This design was run with modified .lib files in place of the original ASAP7 PDK's. Gate delays, capacitances and power were changed (see the excerpt below), so these are not the results of the original ASAP7. The PDK's .lef, .gds and wire RC files are unchanged.

--- config.mk ---
export PLATFORM = asap7
export DESIGN_NAME = read_pointer_control
export DESIGN_NICKNAME = d
export VERILOG_FILES = /design/src/rtl/read_pointer_control.sv
export SDC_FILE = /design/constraint.sdc
export NUM_CORES = 1
export LEC_CHECK = 0
export ABC_CLOCK_PERIOD_IN_PS = 522
export BUFFER_PORTS_ARGS = -buffer_cell BUFx3_ASAP7_75t_R
export CORE_MARGIN = 0.5
export CORE_UTILIZATION = 45
export CORNER = TC
export CTS_BUF_LIST = BUFx8_ASAP7_75t_R
export DETAILED_ROUTE_END_ITERATION = 8
export PLACE_DENSITY = 0.72
export SLEW_MARGIN = 20
export SYNTH_ARGS = -nofsm -noshare
export SYNTH_HDL_FRONTEND = slang
export SYNTH_SLANG_ARGS = --single-unit
export TC_NLDM_LIB_FILES = /design/modified/asap7sc7p5t_AO_RVT_TT_nldm_211120.lib /design/modified/asap7sc7p5t_INVBUF_RVT_TT_nldm_220122.lib /design/modified/asap7sc7p5t_OA_RVT_TT_nldm_211120.lib /design/modified/asap7sc7p5t_SIMPLE_RVT_TT_nldm_211120.lib /design/modified/asap7sc7p5t_SEQ_RVT_TT_nldm_220123.lib
--- constraint.sdc ---
# times in ps, capacitances in fF
create_clock -name read_clk -period 522 [get_ports read_clk]
set_input_delay 104.4 -clock read_clk [delete_from_list [all_inputs] [get_ports read_clk]]
set_output_delay 104.4 -clock read_clk [all_outputs]
set_load 2 [all_outputs]
--- src/rtl/read_pointer_control.sv ---
// rtl/read_pointer_control.sv - elastic buffer read-side pointer, fill/run control and SKP repeat
//
// Purpose:
//    Read-domain half of an elastic buffer. The writer's Gray pointer is
//    brought across with a two-flop synchronizer. The synchronized pointer is
//    then used to derive occupancy, to hold reading until the buffer has
//    filled, to request SKP deletion when the buffer runs full, and
//    (optionally) to repeat a SKP symbol when the buffer runs low.
//
// Ports:
//    read_clk           in   read-domain clock (only clock of the block)
//    rst_n              in   asynchronous active-low reset
//    gray_write_pointer in   [ADDR:0] writer Gray pointer, unsynchronized
//    rd_data            in   [DATA_WIDTH-1:0] buffer symbol at read_address
//    read_address       out  [ADDR:0] binary read pointer, MSB is the wrap bit
//    gray_read_pointer  out  [ADDR:0] Gray form of read_address
//    rd_valid           out  rd_data holds a valid symbol this cycle
//    underflow          out  buffer empty while reading
//    delete_req         out  registered request to drop the next SKP on write side
//    skp_inserted       out  one-cycle pulse, current SKP was repeated
//
// Configuration:
//    RD_SKP_INSERT_EN   defined: SKP repeat on low occupancy is built in;
//                       undefined: no repeat logic, skp_inserted tied low.

module read_pointer_control #(
   parameter int DATA_WIDTH   = 10,
   parameter int BUFFER_DEPTH = 16,
   parameter int FILL_LEVEL   = 8,
   parameter int LOW_THRESH   = 6,
   parameter int HIGH_THRESH  = 10,
   localparam int ADDR        = $clog2(BUFFER_DEPTH)
) (
   input  logic                  read_clk,
   input  logic                  rst_n,
   input  logic [ADDR:0]         gray_write_pointer,
   input  logic [DATA_WIDTH-1:0] rd_data,
   output logic [ADDR:0]         read_address,
   output logic [ADDR:0]         gray_read_pointer,
   output logic                  rd_valid,
   output logic                  underflow,
   output logic                  delete_req,
   output logic                  skp_inserted
);

   localparam logic [ADDR:0] FILL_L = (ADDR+1)'(FILL_LEVEL);
   localparam logic [ADDR:0] HIGH_L = (ADDR+1)'(HIGH_THRESH);

   typedef enum logic {
      ST_FILL = 1'b0,
      ST_RUN  = 1'b1
   } state_t;

   state_t        state_q;
   state_t        state_d;

   logic [ADDR:0] sync_meta;
   logic [ADDR:0] sync_gwp;
   logic [ADDR:0] write_bin;
   logic [ADDR:0] level;
   logic          empty;
   logic          running;
   logic          insert_now;
   logic          advance;

   function automatic logic [ADDR:0] gray_to_bin(input logic [ADDR:0] g);
      logic [ADDR:0] b;
      b[ADDR] = g[ADDR];
      for (int i = ADDR - 1; i >= 0; i--) begin
         b[i] = b[i+1] ^ g[i];
      end
      return b;
   endfunction

   // Occupancy: modular difference keeps the wrap bit meaningful, so a full
   // buffer (level == BUFFER_DEPTH) is distinct from an empty one.
   assign gray_read_pointer = read_address ^ (read_address >> 1);
   assign write_bin         = gray_to_bin(sync_gwp);
   assign level             = write_bin - read_address;
   assign empty             = (sync_gwp == gray_read_pointer);
   assign running           = (state_q == ST_RUN);

   assign rd_valid  = running && !empty;
   // rst_n term keeps underflow low during the reset window itself.
   assign underflow = rst_n && running && empty;

`ifdef RD_SKP_INSERT_EN
   localparam logic [DATA_WIDTH-1:0] SKP_POS = DATA_WIDTH'(10'b0011111001);
   localparam logic [DATA_WIDTH-1:0] SKP_NEG = DATA_WIDTH'(10'b1100000110);
   localparam logic [ADDR:0]         LOW_L   = (ADDR+1)'(LOW_THRESH);

   logic ins_done;
   logic is_skp;

   assign is_skp = (rd_data == SKP_POS) || (rd_data == SKP_NEG);

   // ins_done limits each SKP to a single repeat even if level stays low.
   assign insert_now = running && !empty && is_skp && (level < LOW_L) && !ins_done;

   always_ff @(posedge read_clk or negedge rst_n) begin
      if (!rst_n) begin
         ins_done     <= 1'b0;
         skp_inserted <= 1'b0;
      end else begin
         skp_inserted <= insert_now;
         if (insert_now) begin
            ins_done <= 1'b1;
         end else if (advance) begin
            ins_done <= 1'b0;
         end
      end
   end
`else
   logic unused_rd_data;

   assign unused_rd_data = ^rd_data;
   assign insert_now     = 1'b0;
   assign skp_inserted   = 1'b0;
`endif

   assign advance = running && !empty && !insert_now;

   always_comb begin
      state_d = state_q;
      case (state_q)
         ST_FILL: if (level >= FILL_L) state_d = ST_RUN;
         ST_RUN:  if (empty)           state_d = ST_FILL;
         default: state_d = ST_FILL;
      endcase
   end

   always_ff @(posedge read_clk or negedge rst_n) begin
      if (!rst_n) begin
         sync_meta    <= '0;
         sync_gwp     <= '0;
         state_q      <= ST_FILL;
         read_address <= '0;
         delete_req   <= 1'b0;
      end else begin
         sync_meta  <= gray_write_pointer;
         sync_gwp   <= sync_meta;
         state_q    <= state_d;
         delete_req <= (level > HIGH_L);
         if (advance) begin
            read_address <= read_address + 1'b1;
         end
      end
   end

endmodule
--- asap7_excerpts/config.mk ---
# Excerpt of asap7/config.mk
# The design's config.mk overrides what is set with ?=.
export DONT_USE_CELLS          = *x1p*_ASAP7* *xp*_ASAP7*
export DONT_USE_CELLS          += SDF* ICG*
export PLACE_DENSITY ?= 0.60
export MIN_ROUTING_LAYER       ?= M2
export MIN_CLK_ROUTING_LAYER   ?= M4
export MAX_ROUTING_LAYER       ?= M7
--- asap7_excerpts/tech.lef ---
# Excerpt of asap7/lef/asap7_tech_1x_201209.lef
LAYER M1
  TYPE ROUTING ;
  DIRECTION VERTICAL ;
  PITCH 0.036 ;
  WIDTH 0.018 ;
END M1
LAYER M2
  TYPE ROUTING ;
  DIRECTION HORIZONTAL ;
  WIDTH 0.018 ;
  PITCH 0.045 0.036 ;
END M2
LAYER M3
  TYPE ROUTING ;
  DIRECTION VERTICAL ;
  PITCH 0.036 ;
  WIDTH 0.018 ;
END M3
LAYER M4
  TYPE ROUTING ;
  DIRECTION HORIZONTAL ;
  PITCH 0.048 ;
  WIDTH 0.024 ;
END M4
LAYER M5
  TYPE ROUTING ;
  DIRECTION VERTICAL ;
  PITCH 0.048 ;
  WIDTH 0.024 ;
END M5
LAYER M6
  TYPE ROUTING ;
  DIRECTION HORIZONTAL ;
  PITCH 0.064 ;
  WIDTH 0.032 ;
END M6
LAYER M7
  TYPE ROUTING ;
  DIRECTION VERTICAL ;
  PITCH 0.064 ;
  WIDTH 0.032 ;
  TYPE ROUTING ;
  DIRECTION VERTICAL ;
END M7
# Excerpt of asap7/lef/asap7sc7p5t_28_R_1x_220121a.lef
SITE asap7sc7p5t
  CLASS CORE ;
  SIZE 0.054 BY 0.270 ;
END asap7sc7p5t
--- asap7_excerpts/setRC.tcl ---
# Excerpt of asap7/setRC.tcl
# kohm/um and fF/um, for estimates until the routed wires are extracted.
set_layer_rc -layer M2 -resistance 4.62311E-02 -capacitance 1.84542E-01
set_layer_rc -layer M3 -resistance 3.63251E-02 -capacitance 1.53955E-01
set_layer_rc -layer M4 -resistance 2.03083E-02 -capacitance 1.89434E-01
set_layer_rc -layer M5 -resistance 1.93005E-02 -capacitance 1.71593E-01
set_layer_rc -layer M6 -resistance 1.18619E-02 -capacitance 1.76146E-01
set_layer_rc -layer M7 -resistance 1.25311E-02 -capacitance 1.47030E-01
set_wire_rc -signal -resistance 3.23151E-02 -capacitance 1.73323E-01
set_wire_rc -clock -resistance 5.13971E-02 -capacitance 1.44549E-01
--- asap7_excerpts/modified/cells.lib ---
/* modified .lib: these are not the original PDK's values */
/* An excerpt, not the whole library; the values are the modified ones that the flow read. Cells:
   for some kinds of gate, the type with the most total area after synthesis of the first run. Some
   cells of the worst setup path after synthesis of the first run are included. Some of that path's
   arcs have their delay table, with only the index points near the path's slews and loads. Of an
   arc's conditions, only those that set its delay on the path are kept. Further tables are
   examples, with their first few index points only. All files have the units and conditions of the
   first. Other cells, attributes and tables are omitted. */
/* /design/modified/asap7sc7p5t_AO_RVT_TT_nldm_211120.lib (modified) */
library (asap7sc7p5t_AO_RVT_TT_nldm_211120) {
  delay_model : table_lookup;
  capacitive_load_unit (1,ff);
  leakage_power_unit : "1pW";
  time_unit : "1ps";
  voltage_unit : "1V";
  nom_voltage : 0.7;
  lu_table_template (delay_template_7x7_x1) {
    variable_1 : input_net_transition;
    variable_2 : total_output_net_capacitance;
  }
  cell (AO21x1_ASAP7_75t_R) {
    area : 0.08748;
    leakage_power () {
      value : 171.08;
    }
    pin (Y) {
      direction : output;
      function : "(A1 * A2) + (B)";
    }
    pin (A1) {
      direction : input;
      capacitance : 0.572706;
      rise_capacitance : 0.572706;
      fall_capacitance : 0.563903;
    }
    pin (A2) {
      direction : input;
      capacitance : 0.587121;
      rise_capacitance : 0.587121;
      fall_capacitance : 0.586698;
    }
    pin (B) {
      direction : input;
      capacitance : 0.587859;
      rise_capacitance : 0.581445;
      fall_capacitance : 0.587859;
    }
  }
  cell (AO32x1_ASAP7_75t_R) {
    area : 0.11664;
    pin (Y) {
      direction : output;
      function : "(A1 * A2 * A3) + (B1 * B2)";
      timing () {
        related_pin : "A3";
        timing_sense : positive_unate;
        timing_type : combinational;
        when : "(A1 * A2 * B1 * !B2)";
        cell_rise (delay_template_7x7_x1) {
          index_1 ("10, 20");
          index_2 ("0.72, 1.44, 2.88");
          values ( \
            "24.0355, 27.7982, 34.2898", \
            "25.7983, 29.5538, 36.0521" \
          );
        }
      }
    }
    pin (A1) {
      direction : input;
      capacitance : 0.517471;
      rise_capacitance : 0.513466;
      fall_capacitance : 0.517471;
    }
    pin (A2) {
      direction : input;
      capacitance : 0.429378;
      rise_capacitance : 0.429378;
      fall_capacitance : 0.425577;
    }
    pin (A3) {
      direction : input;
      capacitance : 0.479287;
      rise_capacitance : 0.479287;
      fall_capacitance : 0.474883;
    }
    pin (B1) {
      direction : input;
      capacitance : 0.456343;
      rise_capacitance : 0.456343;
      fall_capacitance : 0.456328;
    }
    pin (B2) {
      direction : input;
      capacitance : 0.413167;
      rise_capacitance : 0.413167;
      fall_capacitance : 0.407338;
    }
  }
}
/* /design/modified/asap7sc7p5t_INVBUF_RVT_TT_nldm_220122.lib (modified) */
library (asap7sc7p5t_INVBUF_RVT_TT_nldm_211120) {
  lu_table_template (delay_template_7x7_x1) {
    variable_1 : input_net_transition;
    variable_2 : total_output_net_capacitance;
  }
  power_lut_template (power_template_7x7_x1) {
    variable_1 : input_transition_time;
    variable_2 : total_output_net_capacitance;
  }
  cell (BUFx6f_ASAP7_75t_R) {
    area : 0.1458;
    leakage_power () {
      value : 826.729;
    }
    pin (Y) {
      direction : output;
      function : "A";
      timing () {
        related_pin : "A";
        timing_sense : positive_unate;
        timing_type : combinational;
        cell_rise (delay_template_7x7_x1) {
          index_1 ("5, 10, 20");
          index_2 ("2.88, 5.76, 11.52");
          values ( \
            "12.4856, 14.5438, 18.1585", \
            "13.9569, 16.0109, 19.6307", \
            "16.7667, 18.8124, 22.4171" \
          );
        }
      }
    }
    pin (A) {
      direction : input;
      capacitance : 1.3833;
      rise_capacitance : 1.38194;
      fall_capacitance : 1.3833;
    }
  }
  cell (INVx1_ASAP7_75t_R) {
    area : 0.04374;
    leakage_power () {
      value : 95.667;
    }
    pin (Y) {
      direction : output;
      function : "!A";
      timing () {
        related_pin : "A";
        timing_sense : negative_unate;
        timing_type : combinational;
        cell_fall (delay_template_7x7_x1) {
          index_1 ("10, 20");
          index_2 ("1.44, 2.88, 5.76");
          values ( \
            "5.99416, 8.75371, 14.248", \
            "7.89084, 10.857, 16.3412" \
          );
        }
      }
      internal_power () {
        related_pin : "A";
        rise_power (power_template_7x7_x1) {
          index_1 ("5, 10, 20");
          index_2 ("0.72, 1.44");
          values ( \
            "0.0996923, 0.102301", \
            "0.0953143, 0.0977752", \
            "0.0937793, 0.0953348" \
          );
        }
      }
    }
    pin (A) {
      direction : input;
      capacitance : 0.52074;
      rise_capacitance : 0.52074;
      fall_capacitance : 0.520503;
    }
  }
}
/* /design/modified/asap7sc7p5t_OA_RVT_TT_nldm_211120.lib (modified) */
library (asap7sc7p5t_OA_RVT_TT_nldm_211120) {
  lu_table_template (delay_template_7x7_x1) {
    variable_1 : input_net_transition;
    variable_2 : total_output_net_capacitance;
  }
  cell (OAI21x1_ASAP7_75t_R) {
    area : 0.11664;
    leakage_power () {
      value : 333.402;
    }
    pin (Y) {
      direction : output;
      function : "(!A1 * !A2) + (!B)";
      timing () {
        related_pin : "A1";
        timing_sense : negative_unate;
        timing_type : combinational;
        cell_rise (delay_template_7x7_x1) {
          index_1 ("5, 10, 20");
          index_2 ("0.72, 1.44");
          values ( \
            "11.2614, 14.3677", \
            "12.915, 16.0524", \
            "16.3448, 19.6451" \
          );
        }
      }
    }
    pin (A1) {
      direction : input;
      capacitance : 0.978912;
      rise_capacitance : 0.978912;
      fall_capacitance : 0.965404;
    }
    pin (A2) {
      direction : input;
      capacitance : 0.838197;
      rise_capacitance : 0.838197;
      fall_capacitance : 0.838131;
    }
    pin (B) {
      direction : input;
      capacitance : 1.10061;
      rise_capacitance : 1.09872;
      fall_capacitance : 1.10061;
    }
  }
}
/* /design/modified/asap7sc7p5t_SIMPLE_RVT_TT_nldm_211120.lib (modified) */
library (asap7sc7p5t_SIMPLE_RVT_TT_nldm_211120) {
  lu_table_template (delay_template_7x7_x1) {
    variable_1 : input_net_transition;
    variable_2 : total_output_net_capacitance;
  }
  power_lut_template (power_template_7x7_x1) {
    variable_1 : input_transition_time;
    variable_2 : total_output_net_capacitance;
  }
  cell (AND2x2_ASAP7_75t_R) {
    area : 0.08748;
    leakage_power () {
      value : 311.555;
    }
    pin (Y) {
      direction : output;
      function : "(A * B)";
      timing () {
        related_pin : "B";
        timing_sense : positive_unate;
        timing_type : combinational;
        cell_rise (delay_template_7x7_x1) {
          index_1 ("10, 20, 40");
          index_2 ("1.44, 2.88");
          values ( \
            "23.3566, 27.3586", \
            "26.74, 30.7125", \
            "32.396, 36.4656" \
          );
        }
      }
    }
    pin (A) {
      direction : input;
      capacitance : 0.478493;
      rise_capacitance : 0.478493;
      fall_capacitance : 0.465402;
    }
    pin (B) {
      direction : input;
      capacitance : 0.521059;
      rise_capacitance : 0.520765;
      fall_capacitance : 0.521059;
    }
  }
  cell (FAx1_ASAP7_75t_R) {
    area : 0.20412;
    leakage_power () {
      value : 379.818;
    }
    pin (CON) {
      direction : output;
      function : "(!A * !B) + (!A * !CI) + (!B * !CI)";
      timing () {
        related_pin : "CI";
        timing_sense : negative_unate;
        timing_type : combinational;
        when : "(!A * B)";
        cell_rise (delay_template_7x7_x1) {
          index_1 ("5, 10");
          index_2 ("0.72, 1.44");
          values ( \
            "13.341, 17.5383", \
            "14.4521, 18.6319" \
          );
        }
      }
    }
    pin (SN) {
      direction : output;
      function : "(A * B * !CI) + (A * !B * CI) + (!A * B * CI) + (!A * !B * !CI)";
    }
    pin (A) {
      direction : input;
      capacitance : 1.99139;
      rise_capacitance : 1.98739;
      fall_capacitance : 1.99139;
    }
    pin (B) {
      direction : input;
      capacitance : 2.17641;
      rise_capacitance : 2.17549;
      fall_capacitance : 2.17641;
    }
    pin (CI) {
      direction : input;
      capacitance : 1.62896;
      rise_capacitance : 1.62661;
      fall_capacitance : 1.62896;
    }
  }
  cell (NAND2x1_ASAP7_75t_R) {
    area : 0.08748;
    leakage_power () {
      value : 129.554;
    }
    pin (Y) {
      direction : output;
      function : "(!A) + (!B)";
      timing () {
        related_pin : "A";
        timing_sense : negative_unate;
        timing_type : combinational;
        cell_rise (delay_template_7x7_x1) {
          index_1 ("5, 10");
          index_2 ("0.72, 1.44, 2.88");
          values ( \
            "9.33939, 12.0072, 17.2105", \
            "10.8833, 13.6386, 18.8246" \
          );
        }
      }
    }
    pin (A) {
      direction : input;
      capacitance : 1.22783;
      rise_capacitance : 1.22783;
      fall_capacitance : 1.18292;
    }
    pin (B) {
      direction : input;
      capacitance : 1.22801;
      rise_capacitance : 1.22617;
      fall_capacitance : 1.22801;
    }
  }
  cell (NOR2x1_ASAP7_75t_R) {
    area : 0.08748;
    leakage_power () {
      value : 219.928;
    }
    pin (Y) {
      direction : output;
      function : "(!A * !B)";
      timing () {
        related_pin : "B";
        timing_sense : negative_unate;
        timing_type : combinational;
        cell_fall (delay_template_7x7_x1) {
          index_1 ("5, 10, 20");
          index_2 ("1.44, 2.88");
          values ( \
            "7.15241, 10.5882", \
            "8.31002, 11.8403", \
            "10.6806, 14.3042" \
          );
        }
      }
    }
    pin (A) {
      direction : input;
      capacitance : 0.951292;
      rise_capacitance : 0.915556;
      fall_capacitance : 0.951292;
    }
    pin (B) {
      direction : input;
      capacitance : 0.966321;
      rise_capacitance : 0.966321;
      fall_capacitance : 0.963974;
    }
  }
  cell (OR4x1_ASAP7_75t_R) {
    area : 0.10206;
    leakage_power () {
      value : 202.525;
    }
    pin (Y) {
      direction : output;
      function : "(A) + (B) + (C) + (D)";
      timing () {
        related_pin : "A";
        timing_sense : positive_unate;
        timing_type : combinational;
        cell_rise (delay_template_7x7_x1) {
          index_1 ("5, 10");
          index_2 ("0.72, 1.44, 2.88");
          values ( \
            "9.71748, 11.9248, 16.1173", \
            "10.9378, 13.1347, 17.3311" \
          );
        }
      }
    }
    pin (A) {
      direction : input;
      capacitance : 0.518672;
      rise_capacitance : 0.518672;
      fall_capacitance : 0.515473;
    }
    pin (B) {
      direction : input;
      capacitance : 0.480114;
      rise_capacitance : 0.470734;
      fall_capacitance : 0.480114;
    }
    pin (C) {
      direction : input;
      capacitance : 0.476566;
      rise_capacitance : 0.467215;
      fall_capacitance : 0.476566;
    }
    pin (D) {
      direction : input;
      capacitance : 0.493492;
      rise_capacitance : 0.482669;
      fall_capacitance : 0.493492;
    }
  }
  cell (TIEHIx1_ASAP7_75t_R) {
    area : 0.04374;
    leakage_power () {
      value : 1.65721;
    }
    pin (H) {
      direction : output;
      function : "1";
    }
  }
  cell (XNOR2x2_ASAP7_75t_R) {
    area : 0.16038;
    leakage_power () {
      value : 302.767;
    }
    pin (Y) {
      direction : output;
      function : "(A * B) + (!A * !B)";
      internal_power () {
        related_pin : "B";
        when : "!A";
        rise_power (power_template_7x7_x1) {
          index_1 ("5, 10, 20");
          index_2 ("1.44, 2.88, 5.76");
          values ( \
            "0.499485, 0.50748, 0.515336", \
            "0.495447, 0.50311, 0.510678", \
            "0.4895, 0.497163, 0.505162" \
          );
        }
      }
    }
    pin (A) {
      direction : input;
      capacitance : 0.992108;
      rise_capacitance : 0.987761;
      fall_capacitance : 0.992108;
    }
    pin (B) {
      direction : input;
      capacitance : 0.959155;
      rise_capacitance : 0.959155;
      fall_capacitance : 0.852485;
    }
  }
  cell (XOR2x2_ASAP7_75t_R) {
    area : 0.16038;
    pin (Y) {
      direction : output;
      function : "(A * !B) + (!A * B)";
      timing () {
        related_pin : "B";
        timing_sense : negative_unate;
        timing_type : combinational;
        when : "A";
        cell_fall (delay_template_7x7_x1) {
          index_1 ("20, 40");
          index_2 ("1.44, 2.88, 5.76");
          values ( \
            "19.4379, 21.3818, 24.7461", \
            "21.6015, 23.5455, 26.908" \
          );
        }
      }
    }
    pin (A) {
      direction : input;
      capacitance : 0.939254;
      rise_capacitance : 0.85593;
      fall_capacitance : 0.939254;
    }
    pin (B) {
      direction : input;
      capacitance : 0.991472;
      rise_capacitance : 0.991472;
      fall_capacitance : 0.983624;
    }
  }
}
/* /design/modified/asap7sc7p5t_SEQ_RVT_TT_nldm_220123.lib (modified) */
library (asap7sc7p5t_SEQ_RVT_TT_nldm_220123) {
  lu_table_template (delay_template_7x7) {
    variable_1 : input_net_transition;
    variable_2 : total_output_net_capacitance;
  }
  power_lut_template (passive_power_template_7x1) {
    variable_1 : input_transition_time;
  }
  cell (DFFASRHQNx1_ASAP7_75t_R) {
    area : 0.37908;
    leakage_power () {
      value : 663.676;
    }
    pin (QN) {
      direction : output;
      function : "IQN";
      timing () {
        related_pin : "CLK";
        timing_sense : non_unate;
        timing_type : rising_edge;
        cell_fall (delay_template_7x7) {
          index_1 ("5, 10");
          index_2 ("1.44, 2.88, 5.76");
          values ( \
            "62.2023, 71.9212, 86.2905", \
            "64.048, 73.7716, 88.1407" \
          );
        }
      }
    }
    pin (CLK) {
      direction : input;
      capacitance : 0.518447;
      rise_capacitance : 0.518447;
      fall_capacitance : 0.516428;
      internal_power () {
        when : "(!D * !RESETN * !SETN * !QN)";
        rise_power (passive_power_template_7x1) {
          index_1 ("5, 10, 20");
          values ( \
            "0.253663, 0.250903, 0.246267" \
          );
        }
      }
    }
    pin (D) {
      direction : input;
      capacitance : 0.62908;
      rise_capacitance : 0.62908;
      fall_capacitance : 0.625806;
    }
    pin (RESETN) {
      direction : input;
      capacitance : 0.828565;
      rise_capacitance : 0.828565;
      fall_capacitance : 0.825803;
    }
    pin (SETN) {
      direction : input;
      capacitance : 1.20898;
      rise_capacitance : 1.20651;
      fall_capacitance : 1.20898;
    }
    ff (IQN,IQNN) {
      clear : "!SETN";
      clocked_on : "CLK";
      next_state : "!D";
      preset : "!RESETN";
    }
  }
}
# results with the modified .lib
**After elaboration in Yosys (flattened, before gate mapping)**

Cells that the tools add are included.

- $add $sub $neg: 2
- $mul: 0
- Div/mod/pow operators: 0
- Order comparisons: 2
- Equality and inequality tests: 1
- Shift-type cells: 0
- Mux-type cells: 3
- Bitwise logic cells: 6
- Reduce and logical (&&, ||, !) cells: 4

Operators with widths:

| cell | number |
|---|---|
| $add A5 B1 Y5 const B | 1 |
| $eq A5 B5 Y1 | 1 |
| $ge A5 B4 Y1 const B | 1 |
| $gt A5 B4 Y1 const B | 1 |
| $sub A5 B5 Y5 | 1 |
| $xor A5 B4 Y5 | 1 |
| $xor A1 B1 Y1 | 4 |
| $logic_and A1 B1 Y1 | 3 |
| $mux W1 | 2 |
| $pmux W1 S2 | 1 |
| $logic_not A1 Y1 | 1 |
| $not A1 Y1 | 1 |

- Bits in registers: 17
- Bits in latches: 0
- Memory bits (writable): 0
- Memory bits (read-only): 0
- Output and inout port bits: 14
- Memories: 0

**Logic depth before layout (Yosys ltp)**

Gate-level depths: netlist of the first run.

- Depth in word-level cells: 8
- Mapped depth: 12

**Worst setup path before layout of the first run**

Ideal clock, no wire load.

- Kind: register to register
- From: register sync_gwp[2]
- To: register state_q (netlist: running)
- Setup time: 23.6 ps
- Arrival: 307.9 ps
- Path slack: 190.5 ps
- Stages on the path, launching flop included: 13
- Buffers on the path: 0
- Path through: DFFASRHQNx1 > XOR2x2 > XNOR2x1 > AO21x1 > AND2x2 > INVx1 > FAx1 > XOR2x2 > XNOR2x2 > NOR2x1 > AND2x2 > AOI21x1 > AO32x1

- Cells in the longest elaborated chain, start to end: 7
- Elaborated cells between the ends (all ways): 9
- Classes of those cells: add/sub (1); order compare (1); eq/ne (1); mux (3); bitwise (3)

Ends and longest elaborated chain:

| item | RTL line | RTL |
|---|---|---|
| start: declaration | 58 | `logic [ADDR:0] sync_gwp;` |
| start signal: assignment | 141 | `sync_gwp <= sync_meta;` |
| $xor A1 B1 Y1 (3 in a row) | 70 | `b[i] = b[i+1] ^ g[i];` |
| $sub A5 B5 Y5 | 79 | `assign level = write_bin - read_address;` |
| $ge A5 B4 Y1 | 126 | `ST_FILL: if (level >= FILL_L) state_d = ST_RUN;` |
| $mux W1 | 126 |  |
| $pmux W1 S2 * | 125 | `case (state_q)` |
| named net state_d | 55 | `state_t state_d;` |
| end signal: assignment | 142 | `state_q <= state_d;` |
| end: declaration | 54 | `state_t state_q;` |

The timed path passes the listed nets; every way through them passes the cells marked *.
A chain may end at the register's enable or synchronous reset.

**Worst setup path after layout of the first run**

- From: register read_address[1]
- To: output rd_valid

- Cells in the longest elaborated chain, start to end: 4

Ends and longest elaborated chain:

| item | RTL line | RTL |
|---|---|---|
| start: declaration | 38 | `output logic [ADDR:0] read_address,` |
| start signal: assignment | 145 | `read_address <= read_address + 1'b1;` |
| $xor A5 B4 Y5 | 77 | `assign gray_read_pointer = read_address ^ (read_address >> 1);` |
| $eq A5 B5 Y1 | 80 | `assign empty = (sync_gwp == gray_read_pointer);` |
| $logic_not A1 Y1 | 83 | `assign rd_valid = running && !empty;` |
| $logic_and A1 B1 Y1 | 83 |  |
| end: declaration | 40 | `output logic rd_valid,` |

Every way passes these cells.

**The excerpt's cells in the synthesized netlist of the first run**

Cells by type:

| cell type | number | area (µm²) |
|---|---|---|
| DFFASRHQNx1 | 17 | 6.444 |
| XNOR2x2 | 9 | 1.443 |
| XOR2x2 | 7 | 1.123 |
| INVx1 | 15 | 0.656 |
| NOR2x1 | 5 | 0.437 |
| AO21x1 | 4 | 0.350 |
| NAND2x1 | 4 | 0.350 |
| OR4x1 | 3 | 0.306 |
| BUFx6f | 2 | 0.292 |
| AND2x2 | 3 | 0.262 |
| FAx1 | 1 | 0.204 |
| AO32x1 | 1 | 0.117 |
| OAI21x1 | 1 | 0.117 |
| TIEHIx1 | 1 | 0.044 |
| types not in the excerpt (15) | 24 | 2.931 |
| all cells | 97 | 15.076 |

**Cell delays on the worst setup path before layout of the first run**

Ideal clock, no wire load.

- Kind: register to register
- Launch clock arrival: 0.0 ps

Arcs:

| cell type | arc | transitions | input slew (ps) | output load (fF) | cell delay (ps) | arrival at the output (ps) |
|---|---|---|---|---|---|---|
| DFFASRHQNx1 | CLK->QN | rise->fall | 0.0 | 5.18 | 81.5 | 81.5 |
| XOR2x2 | A->Y | fall->rise | 56.4 | 1.54 | 29.6 | 111.1 |
| XNOR2x1 | B->Y | rise->rise | 9.1 | 2.00 | 15.4 | 126.6 |
| AO21x1 | A1->Y | rise->rise | 16.9 | 1.58 | 23.3 | 149.9 |
| AND2x2 | B->Y | rise->rise | 18.2 | 2.12 | 28.0 | 177.9 |
| INVx1 | A->Y | rise->fall | 16.4 | 1.63 | 7.6 | 185.5 |
| FAx1 | CI->CON | fall->rise | 8.7 | 0.99 | 15.7 | 201.2 |
| XOR2x2 | B->Y | rise->fall | 28.4 | 0.85 | 19.6 | 220.8 |
| XNOR2x2 | B->Y | fall->rise | 7.1 | 2.48 | 20.3 | 241.1 |
| NOR2x1 | B->Y | rise->fall | 11.0 | 1.75 | 9.3 | 250.4 |
| AND2x2 | B->Y | fall->fall | 12.5 | 0.99 | 22.9 | 273.3 |
| AOI21x1 | A2->Y | fall->rise | 9.6 | 0.48 | 10.6 | 283.9 |
| AO32x1 | A3->Y | rise->rise | 12.6 | 0.63 | 24.0 | 307.9 |

- Arrival: 307.9 ps
- Required time: 498.4 ps
- Path slack: 190.5 ps

# results with the modified .lib
==> run_results.csv, run 1 <==
group,metric,value,unit
floorplanning,die_w,6.79,um
grt,grtUsagem2,13.2,%
worst_setup_path,rr_endpoint,"running",
logic_synthesis,yosys_register_bits,17,
logic_synthesis,synth.top_cell.area_share,42.7,%
clocking,clk_pin_slew,13,ps
clocking,clockRootBuffer,"BUFx8",
logic_synthesis,yosysSeqAreaShare,42.7,%
outcome,status,"finished, final reports clean",
route,num_vias,898,
route,drt-wirelength-per-cell,1.24,um
clocking,cts_max_level,1,
worst_hold_path,hold_class,"flip-flop to flip-flop",
logic_synthesis,async_flop_share,100,%
worst_setup_path,reg2reg_depth,12,
pwr,power_density,15200,nW/um^2
floorplanning,placement_rows,21,
placement,gp_congestion,0.475,
layout,layout-drive-gt1-share,35.6,%
route,drc,0,
worst_hold_path,hold_end,"sync_gwp[4]",
grt,grt_pass1_vias,948,
grt,grt_max_degree,19,
sta,setup_viol,0,
logic_synthesis,synth_xor_area_share,24.0,%
route,routed_wl,215,um
floorplanning,start_util,46.5,%
worst_setup_path,reg2reg_slack,178,ps
layout,nNetsFinal,151,
sta,holdWs,45.7,ps
floorplanning,coreArea,32.5,um^2
floorplanning,ios,31,
logic_synthesis,syn_area_per_cell,0.155,um^2
worst_hold_path,hold_start,"sync_meta[4]",
route,via_per_inst,5.16,
route,dr.pass1.iters,2,
worst_setup_path,startpoint_type,"flip-flop",
route,wl_m2,71,um
placement,dp_hpwl,172,um
grt,grt_pass1_wl,377,um
sta,rsz0062_at_grt,"false",
route,wl_m3,124,um
layout,diodes,0,
sta,finalMaxSlewViolations,0,
grt,use_m3,15.5,%
sta,finalCritPeriodShare,73.4,%
worst_setup_path,criticalPathCategory,"flip-flop to primary output",
clocking,cts-resized-gates,0,
grt,grtUsageTotal,6.66,%
sta,max_freq,2610,MHz
worst_setup_path,critPathMaxStageDelay,98,ps
route,drt_iter0_markers,15,
placement,dp_cells,170,
route,wl_m4,14,um
logic_synthesis,synth_compound_area_share,8.51,%
clocking,cts_buffers,3,
layout,area_growth,24.7,%
logic_synthesis,post-synth-top-count-cell,"DFFASRHQNx1",
pwr,leakage,22.4,nW
worst_setup_path,cp_slowest_cell,"DFFASRHQNx1",
clocking,postCtsSetupRepairBufs,0,
clocking,clock_latency,37,ps
sta,slew_headroom,71.7,%
clocking,cts.path.max_buffers,2,
grt,grt-ovfl-total,0,
logic_synthesis,synthSimpleGateAreaFrac,15.6,%
floorplanning,die_height,6.79,um
job,max_cap_viol_count,0,
worst_setup_path,cp-startpoint,"read_address[1]",
pwr,ir_worst_vdd,6.31,mV
worst_setup_path,cp.arrival,279,ps
sta,tns,0,ps
logic_synthesis,synth_warnings,1,
grt,grt.busiest_layer,"M3",
logic_synthesis,synth_comb_area_leader,"XOR/XNOR gates",
floorplanning,die_area,46.1,um^2
placement,portBuffers,19,
sta,period_needed,383,ps
sta,worst-slew-pin-transition,90.5,ps
grt,m4_usage,2.03,%
clocking,ctsHoldBuffers,0,
sta,hold_violations,0,
worst_setup_path,reg2reg_from,"sync_gwp[2]",
logic_synthesis,yosys-top-cells-count,"DFFASRHQNx1, INVx1, XNOR2x2",
logic_synthesis,syn_inst,97,
logic_synthesis,ys.flop_type,"DFFASRHQNx1",
worst_setup_path,critical_path_required,418,ps
worst_hold_path,hold-path-cell-count,1,
sta,skew,1.23,ps
clocking,cts_tree,"built",
clocking,cts.sinks,17,
logic_synthesis,syn-cell-area,15.1,um^2
worst_setup_path,cp_max_fo,10,
logic_synthesis,synthAdderAreaFrac,1.35,%
worst_setup_path,path_cells,"XOR2x2, XOR2x1, AND3x2, AO21x2, INVx1, BUFx3",
layout,fin_cells,174,
logic_synthesis,synth_top_area_cell,"DFFASRHQNx1",
logic_synthesis,synth_cell_types,29,
logic_synthesis,synth.area.top_cells,"DFFASRHQNx1, XNOR2x2, XOR2x2",
route,ant_nets,0,
worst_setup_path,end_kind,"primary output",
[sequential cells by signal (all words and copies together) (netlist names)]
register / flops
delete_req: 1
sync_meta: 5
running: 1
sync_gwp: 5
read_address: 5
[how the worst max path moves through the flow]
stage	end	slack [ps]	cells after the start
after floorplan	running	191	12
after global placement	running	182	12
after detailed placement	running	178	12
after CTS	rd_valid	138	6
after global routing	rd_valid	130	6
final	rd_valid	139	6
[metrics by stage]
step	setup WS (ps)	total power [mW]	instance area, um^2	util [%]
floorplan	191	0.213	15.8	-
detailed placement	178	0.250	18.2	56.2
CTS	138	0.287	18.8	57.9
finish	139	0.285	18.8	57.9
global route	130	0.296	18.8	57.9
global placement	182	0.248	18.2	56.2
[cells by family (layout without fill, tap and decap cells)]
family	after synthesis	in the layout
other	2	18
AND/OR/NAND/NOR	25	25
adder cells (fa/ha/maj)	1	1
AO/OA/AOI/OAI	11	11
XOR/XNOR	22	22
flip-flops	17	17
buffers and inverters	19	38
[report_power, final]
group | internal, mW | switching, mW
Combinational | 0.108 | 0.0772
Clock | 0.0230 | 0.0138
Sequential | 0.0469 | 0.0167
Total | 0.178 | 0.108
[layer usage]
layer	vias up	share of wire, %
M3	45	58
M1	343	-
M7	-	0
M2	498	33
M5	0	2.3
M4	12	6.5
M6	0	0
[cell type report]
type                            instances  area (um^2)
Multi-Input combinational cell         59         7.45
Inverter                               15        0.656
Tie cell                               18        0.787
Timing Repair Buffer                   19         1.66
Clock inverter                          1       0.0437
Fill cell                             169         13.7
Sequential cell                        17         6.44
Tap cell                               42         1.22
Clock buffer                            3        0.525
[worst max-delay path, delay by kind of cell (launching register included)]
family	cells	cell delay, ps
AND/OR/NAND/NOR	1	37
XOR/XNOR	2	48
AO/OA/AOI/OAI	1	34
flip-flops	1	98
buffers and inverters	2	22
[cell usage in the layout (no fill, tap or decap), types with 2 or more instances in the layout]
cell         Yosys  final
OR4x1            3      3
AND3x1           2      2
AO21x2           2      2
NOR2x1           5      5
AND2x2           3      3
XNOR2x2          9      9
BUFx8            0      3
TIEHIx1          1     17
AO21x1           4      4
XNOR2x1          5      5
INVx1           15     16
NAND2x1          4      4
XOR2x2           7      7
OR3x1            3      3
DFFASRHQNx1     17     17
BUFx3            0     19
Power figures use the tool's default switching activity.
==> run 2: changes to the inputs <==
--- a/config.mk
+++ b/config.mk
@@ -5,14 +5,14 @@
 export SDC_FILE = /design/constraint.sdc
 export NUM_CORES = 1
 export LEC_CHECK = 0
-export ABC_CLOCK_PERIOD_IN_PS = 522
+export ABC_CLOCK_PERIOD_IN_PS = 310
 export BUFFER_PORTS_ARGS = -buffer_cell BUFx3_ASAP7_75t_R
 export CORE_MARGIN = 0.5
 export CORE_UTILIZATION = 45
 export CORNER = TC
 export CTS_BUF_LIST = BUFx8_ASAP7_75t_R
 export DETAILED_ROUTE_END_ITERATION = 8
-export PLACE_DENSITY = 0.72
+export PLACE_DENSITY = 0.74
 export SLEW_MARGIN = 20
 export SYNTH_ARGS = -nofsm -noshare
 export SYNTH_HDL_FRONTEND = slang
==> constraint.sdc (replaced) <==
# times in ps, capacitances in fF
create_clock -name read_clk -period 310 [get_ports read_clk]
set_input_delay 62 -clock read_clk [delete_from_list [all_inputs] [get_ports read_clk]]
set_output_delay 62 -clock read_clk [all_outputs]
set_load 2 [all_outputs]
# results with the modified .lib
==> run_results.csv, run 2 (synthesized netlist as in run 1, its figures left out) <==
group,metric,value,unit
grt,grtUsageTotal,7.11,%
clocking,clk_pin_slew,12,ps
pwr,leakage,27.7,nW
layout,layout_common_cells,"BUFx3, DFFASRHQNx1, TIEHIx1, INVx1, XNOR2x2",
clocking,clock_latency,37,ps
sta,rsz0062_at_grt,"true",
outcome,violations,"setup timing",
layout,diodes,0,
sta,setup_ws,-1.53,ps
placement,placed_cell_area,19.4,um^2
sta,hold_violations,0,
layout,final_common_cell,"BUFx3",
sta,setup_viol,2,
worst_setup_path,cp_slowest_cell,"DFFASRHQNx1",
pwr,power,540,uW
worst_setup_path,end_kind,"flip-flop",
clocking,clockRootBuffer,"BUFx8",
worst_setup_path,criticalPathCategory,"flip-flop to flip-flop",
worst_setup_path,critPathBufInv,1,
sta,slew_headroom,83.7,%
route,drt_iter0_markers,28,
worst_setup_path,cp_top_family,"XOR/XNOR gates",
layout,layout-drive-gt1-share,45.8,%
placement,dp_hpwl,185,um
clocking,cts_buffers,3,
floorplanning,coreArea,32.5,um^2
grt,grt_pass1_wl,387,um
sta,skew,1.26,ps
placement,gp_congestion,0.476,
job,max_cap_viol_count,0,
sta,finalMaxSlewViolations,0,
sta,finalCritPeriodShare,100,%
floorplanning,ios,31,
worst_setup_path,cp.arrival,343,ps
route,num_vias,1008,
worst_hold_path,hold_class,"input pin to async pin",
route,ant_nets,0,
route,drc,0,
grt,grt-ovfl-total,0,
pwr,ir_worst_vdd,13.5,mV
route,dr.pass1.iters,2,
placement,portBuffers,19,
floorplanning,die_area,46.1,um^2
clocking,cts.sinks,17,
route,drt-wirelength-per-cell,1.21,um
floorplanning,start_util,46.5,%
worst_setup_path,path_cells,"XNOR2x2, XNOR2x1, AO21x1, AND2x2, INVx2, FAx1, XOR2x2, XNOR2x2, OR4x1, AND2x2, AO32x1",
outcome,status,"finished, violations left",
layout,reg_top3,"read_address (5), sync_gwp (5), sync_meta (5)",
worst_setup_path,cp_max_fo,4,
layout,area_growth,38.8,%
grt,grt_pass1_vias,999,
worst_setup_path,critPathMaxStageDelay,66,ps
grt,grt_max_degree,19,
floorplanning,die_height,6.79,um
route,routed_wl,238,um
floorplanning,die_w,6.79,um
layout,nNetsFinal,174,
layout,final_area,20.9,um^2
floorplanning,placement_rows,21,
worst_setup_path,critical_path_required,342,ps
route,via_per_inst,5.12,
layout,utilization,64.5,%
sta,period_needed,312,ps
clocking,cts.path.max_buffers,2,
clocking,cts_tree,"built",
clocking,cts_max_level,1,
worst_setup_path,startpoint_type,"flip-flop",
sta,max_freq,3210,MHz
pwr,power_density,25800,nW/um^2
sta,worst-slew-pin-transition,52.3,ps
==> run 2: cell type report <==
type / count / area, um^2
clock buffer: 3 / 0.525
clock inverter: 1 / 0.0437
fill: 182 / 11.5
inverter: 15 / 0.671
multi-input combinational: 59 / 7.55
sequential: 17 / 6.44
tap: 42 / 1.22
tie: 18 / 0.787
timing repair buffer: 42 / 3.67
==> run 2: final timing paths <==
check / startpoint / to / slack (ps) / cells after the start
worst max-delay path: sync_gwp[3] / running / -2 / 11
worst min-delay path: rst_n / read_address[0] / 21 / 1
worst max register to register: sync_gwp[3] / running / -2 / 11
worst min register to register: sync_meta[2] / sync_gwp[2] / 44 / 1
max in group asynchronous: rst_n / sync_meta[2] / 275 / 1
min in group read_clk: gray_write_pointer[1] / sync_meta[1] / 22 / 1
==> run 2: what timing repair did <==
item / 4_1_cts / 5_1_grt
hold buffers: 0 / 0
setup endpoints to repair: 3 / 3
gates resized for setup: 2 / 0
pin swaps: 6 / 9
setup buffers: 6 / 3
==> run 2: stage by stage <==
stage	setup slack (ps)	instances	hold slack (ps)	setup TNS, ps
finish	-1.53	197	21.2	-2.57
global route	-8.00	197	20.8	-14.1
CTS	-1.00	194	21.4	-1.00
detailed placement	-4.27	184	45.7	-4.27
global placement	0.130	184	45.3	0
floorplan	-20.3	113	39.4	-20.3
==> run 2: routing by layer <==
| layer | wire length (um) | part of all wire, % | vias up | global-route usage (%) |
|---|---|---|---|---|
| M5 | 8 | 3.4 | 0 | 3.00 |
| M3 | 133 | 56 | 48 | 16.9 |
| M2 | 77 | 32 | 556 | 12.8 |
| M1 | - | - | 388 | - |
| M4 | 17 | 7.1 | 16 | 1.74 |
| M7 | 0 | 0 | - | 0 |
| M6 | 0 | 0 | 0 | 0 |
==> run 2: where the power goes <==
part	internal, mW	total [mW]	switching [mW]
Clock	0.0388	0.0615	0.0228
Sequential	0.0788	0.0913	0.0125
Combinational	0.228	0.387	0.159
==> run 3: changes to the inputs <==
==> constraint.sdc (replaced) <==
# times in ps, capacitances in fF
create_clock -name read_clk -period 310 [get_ports read_clk]
set_input_delay 31 -clock read_clk [delete_from_list [all_inputs] [get_ports read_clk]]
set_output_delay 31 -clock read_clk [all_outputs]
set_load 2 [all_outputs]
# results with the modified .lib
==> run_results.csv, run 3 (synthesized netlist as in run 1, its figures left out) <==
group,metric,value,unit
sta,hold_violations,0,
sta,holdWs,2.12,ps
sta,worst-slew-pin-transition,69.2,ps
worst_setup_path,cp_max_fo,4,
layout,final_common_cell,"BUFx3",
outcome,violations,"setup timing",
sta,period_needed,313,ps
grt,grtUsageTotal,7.07,%
clocking,cts.path.max_buffers,2,
route,routed_wl,228,um
route,drt-wirelength-per-cell,1.16,um
grt,grt_pass1_wl,380,um
grt,grt-ovfl-total,0,
layout,reg_top3,"read_address (5), sync_gwp (5), sync_meta (5)",
clocking,clock_latency,38,ps
worst_setup_path,criticalPathCategory,"flip-flop to flip-flop",
sta,setup_viol,1,
clocking,clk_pin_slew,13,ps
worst_setup_path,cp_slowest_cell,"DFFASRHQNx1",
placement,placed_cell_area,19.3,um^2
layout,layout-drive-gt1-share,47.1,%
floorplanning,die_w,6.79,um
floorplanning,ios,31,
pwr,leakage,27.4,nW
worst_setup_path,startpoint_type,"flip-flop",
grt,grt_max_degree,19,
route,ant_nets,0,
worst_setup_path,critPathMaxStageDelay,69,ps
sta,rsz0062_at_grt,"true",
pwr,power_density,25300,nW/um^2
route,drc,0,
floorplanning,die_area,46.1,um^2
worst_setup_path,reg2reg_slack,-3,ps
worst_setup_path,reg2reg_from,"sync_gwp[1]",
placement,portBuffers,19,
clocking,cts.sinks,17,
route,dr.pass1.iters,3,
outcome,status,"finished, violations left",
worst_setup_path,reg2reg_depth,12,
worst_setup_path,path_cells,"XOR2x2, XNOR2x1, AO21x1, AND2x2, INVx2, FAx1, XOR2x2, XNOR2x2, NOR2x2, AND2x4, AOI21x1, AO32x1",
job,max_cap_viol_count,0,
clocking,clockRootBuffer,"BUFx8",
floorplanning,placement_rows,21,
route,num_vias,989,
layout,final_area,20.9,um^2
sta,finalCritPeriodShare,101,%
worst_setup_path,critical_path_required,328,ps
floorplanning,start_util,46.5,%
route,via_per_inst,5.02,
worst_setup_path,end_kind,"flip-flop",
floorplanning,die_height,6.79,um
floorplanning,coreArea,32.5,um^2
clocking,cts_tree,"built",
sta,finalMaxSlewViolations,0,
sta,slew_headroom,78.4,%
worst_setup_path,cp.arrival,331,ps
placement,dp_hpwl,186,um
route,drt_iter0_markers,20,
clocking,cts_buffers,3,
clocking,cts_max_level,1,
sta,skew,2.02,ps
layout,diodes,0,
worst_setup_path,worst_path_most_repeated_cell,"XOR2x2",
placement,dpl_worst_slack,-5.28,ps
layout,n_fill_cell,153,
sta,setup_ws,-2.71,ps
placement,gp_congestion,0.476,
sta,max_freq,3200,MHz
layout,ff_latch_area,6.44,um^2
layout,area_growth,38.5,%
layout,multiInputGateArea,7.57,um^2
worst_setup_path,rr_endpoint,"running",
layout,nNetsFinal,174,
grt,grt_pass1_vias,982,
layout,layout_common_cells,"BUFx3, DFFASRHQNx1, TIEHIx1, INVx1, XNOR2x2",
pwr,ir_worst_vdd,13.6,mV
worst_hold_path,hold_class,"input pin to async pin",
[run 3: area by class of cell]
cell class / instances / area share, %
flip-flops and latches: 17 / 30.9
multi-input cells: 59 / 36.2
inverters: 15 / 3.21
clock inverters: 1 / 0.349
tie cells: 18 / 3.77
clock buffers: 3 / 2.51
repair buffers: 42 / 17.2
well taps: 42 / 5.87
[run 3: worst max-delay path by stage]
stage | depth (start not counted) | start | to
after floorplan | 12 | sync_gwp[2] | running
after global placement | 12 | sync_gwp[3] | running
after detailed placement | 12 | sync_gwp[4] | running
after CTS | 12 | sync_gwp[1] | running
after global routing | 12 | sync_gwp[1] | running
final | 12 | sync_gwp[1] | running
[run 3: per-stage QoR]
step	instances	total power, mW	TNS [ps]	util (%)
floorplan	113	0.359	-20.3	-
global placement	182	0.441	-0.242	59.4
detailed placement	182	0.447	-5.28	59.4
CTS	195	0.528	-1.10	63.8
global route	197	0.546	-9.05	64.3
finish	197	0.528	-2.71	64.3
[run 3: repair_timing]
| item | 4_1_cts | 5_1_grt |
|---|---|---|
| hold buffers | 6 | 0 |
| gates resized for setup | 3 | 0 |
| hold endpoints to repair | 22 | 0 |
| setup buffers | 3 | 2 |
| endpoints found under the setup margin | 1 | 1 |
| pin swaps | 9 | 1 |
[run 3: where the power goes]
part           total, mW  switching, mW  internal [mW]
clock network     0.0634         0.0241         0.0393
registers         0.0936         0.0148         0.0788
logic              0.371          0.156          0.215
[run 3: per-layer routing]
layer | up-vias | wire length [um] | GRT usage [%]
M3 | 46 | 135 | 16.6
M7 | - | 0 | 0
M5 | 0 | 7 | 2.90
M4 | 15 | 16 | 2.31
M2 | 540 | 69 | 12.6
M1 | 388 | - | -
M6 | 0 | 0 | 0
[run 3: critical path, delay by kind of cell (launching register included)]
family | cells | cell delay [ps]
buffers and inverters | 1 | 6
xor gates and xnor gates | 4 | 85
adders and majority gates | 1 | 16
AOI/OAI and AO/OA | 3 | 58
DFF | 1 | 69
and+or+nand+nor | 3 | 56
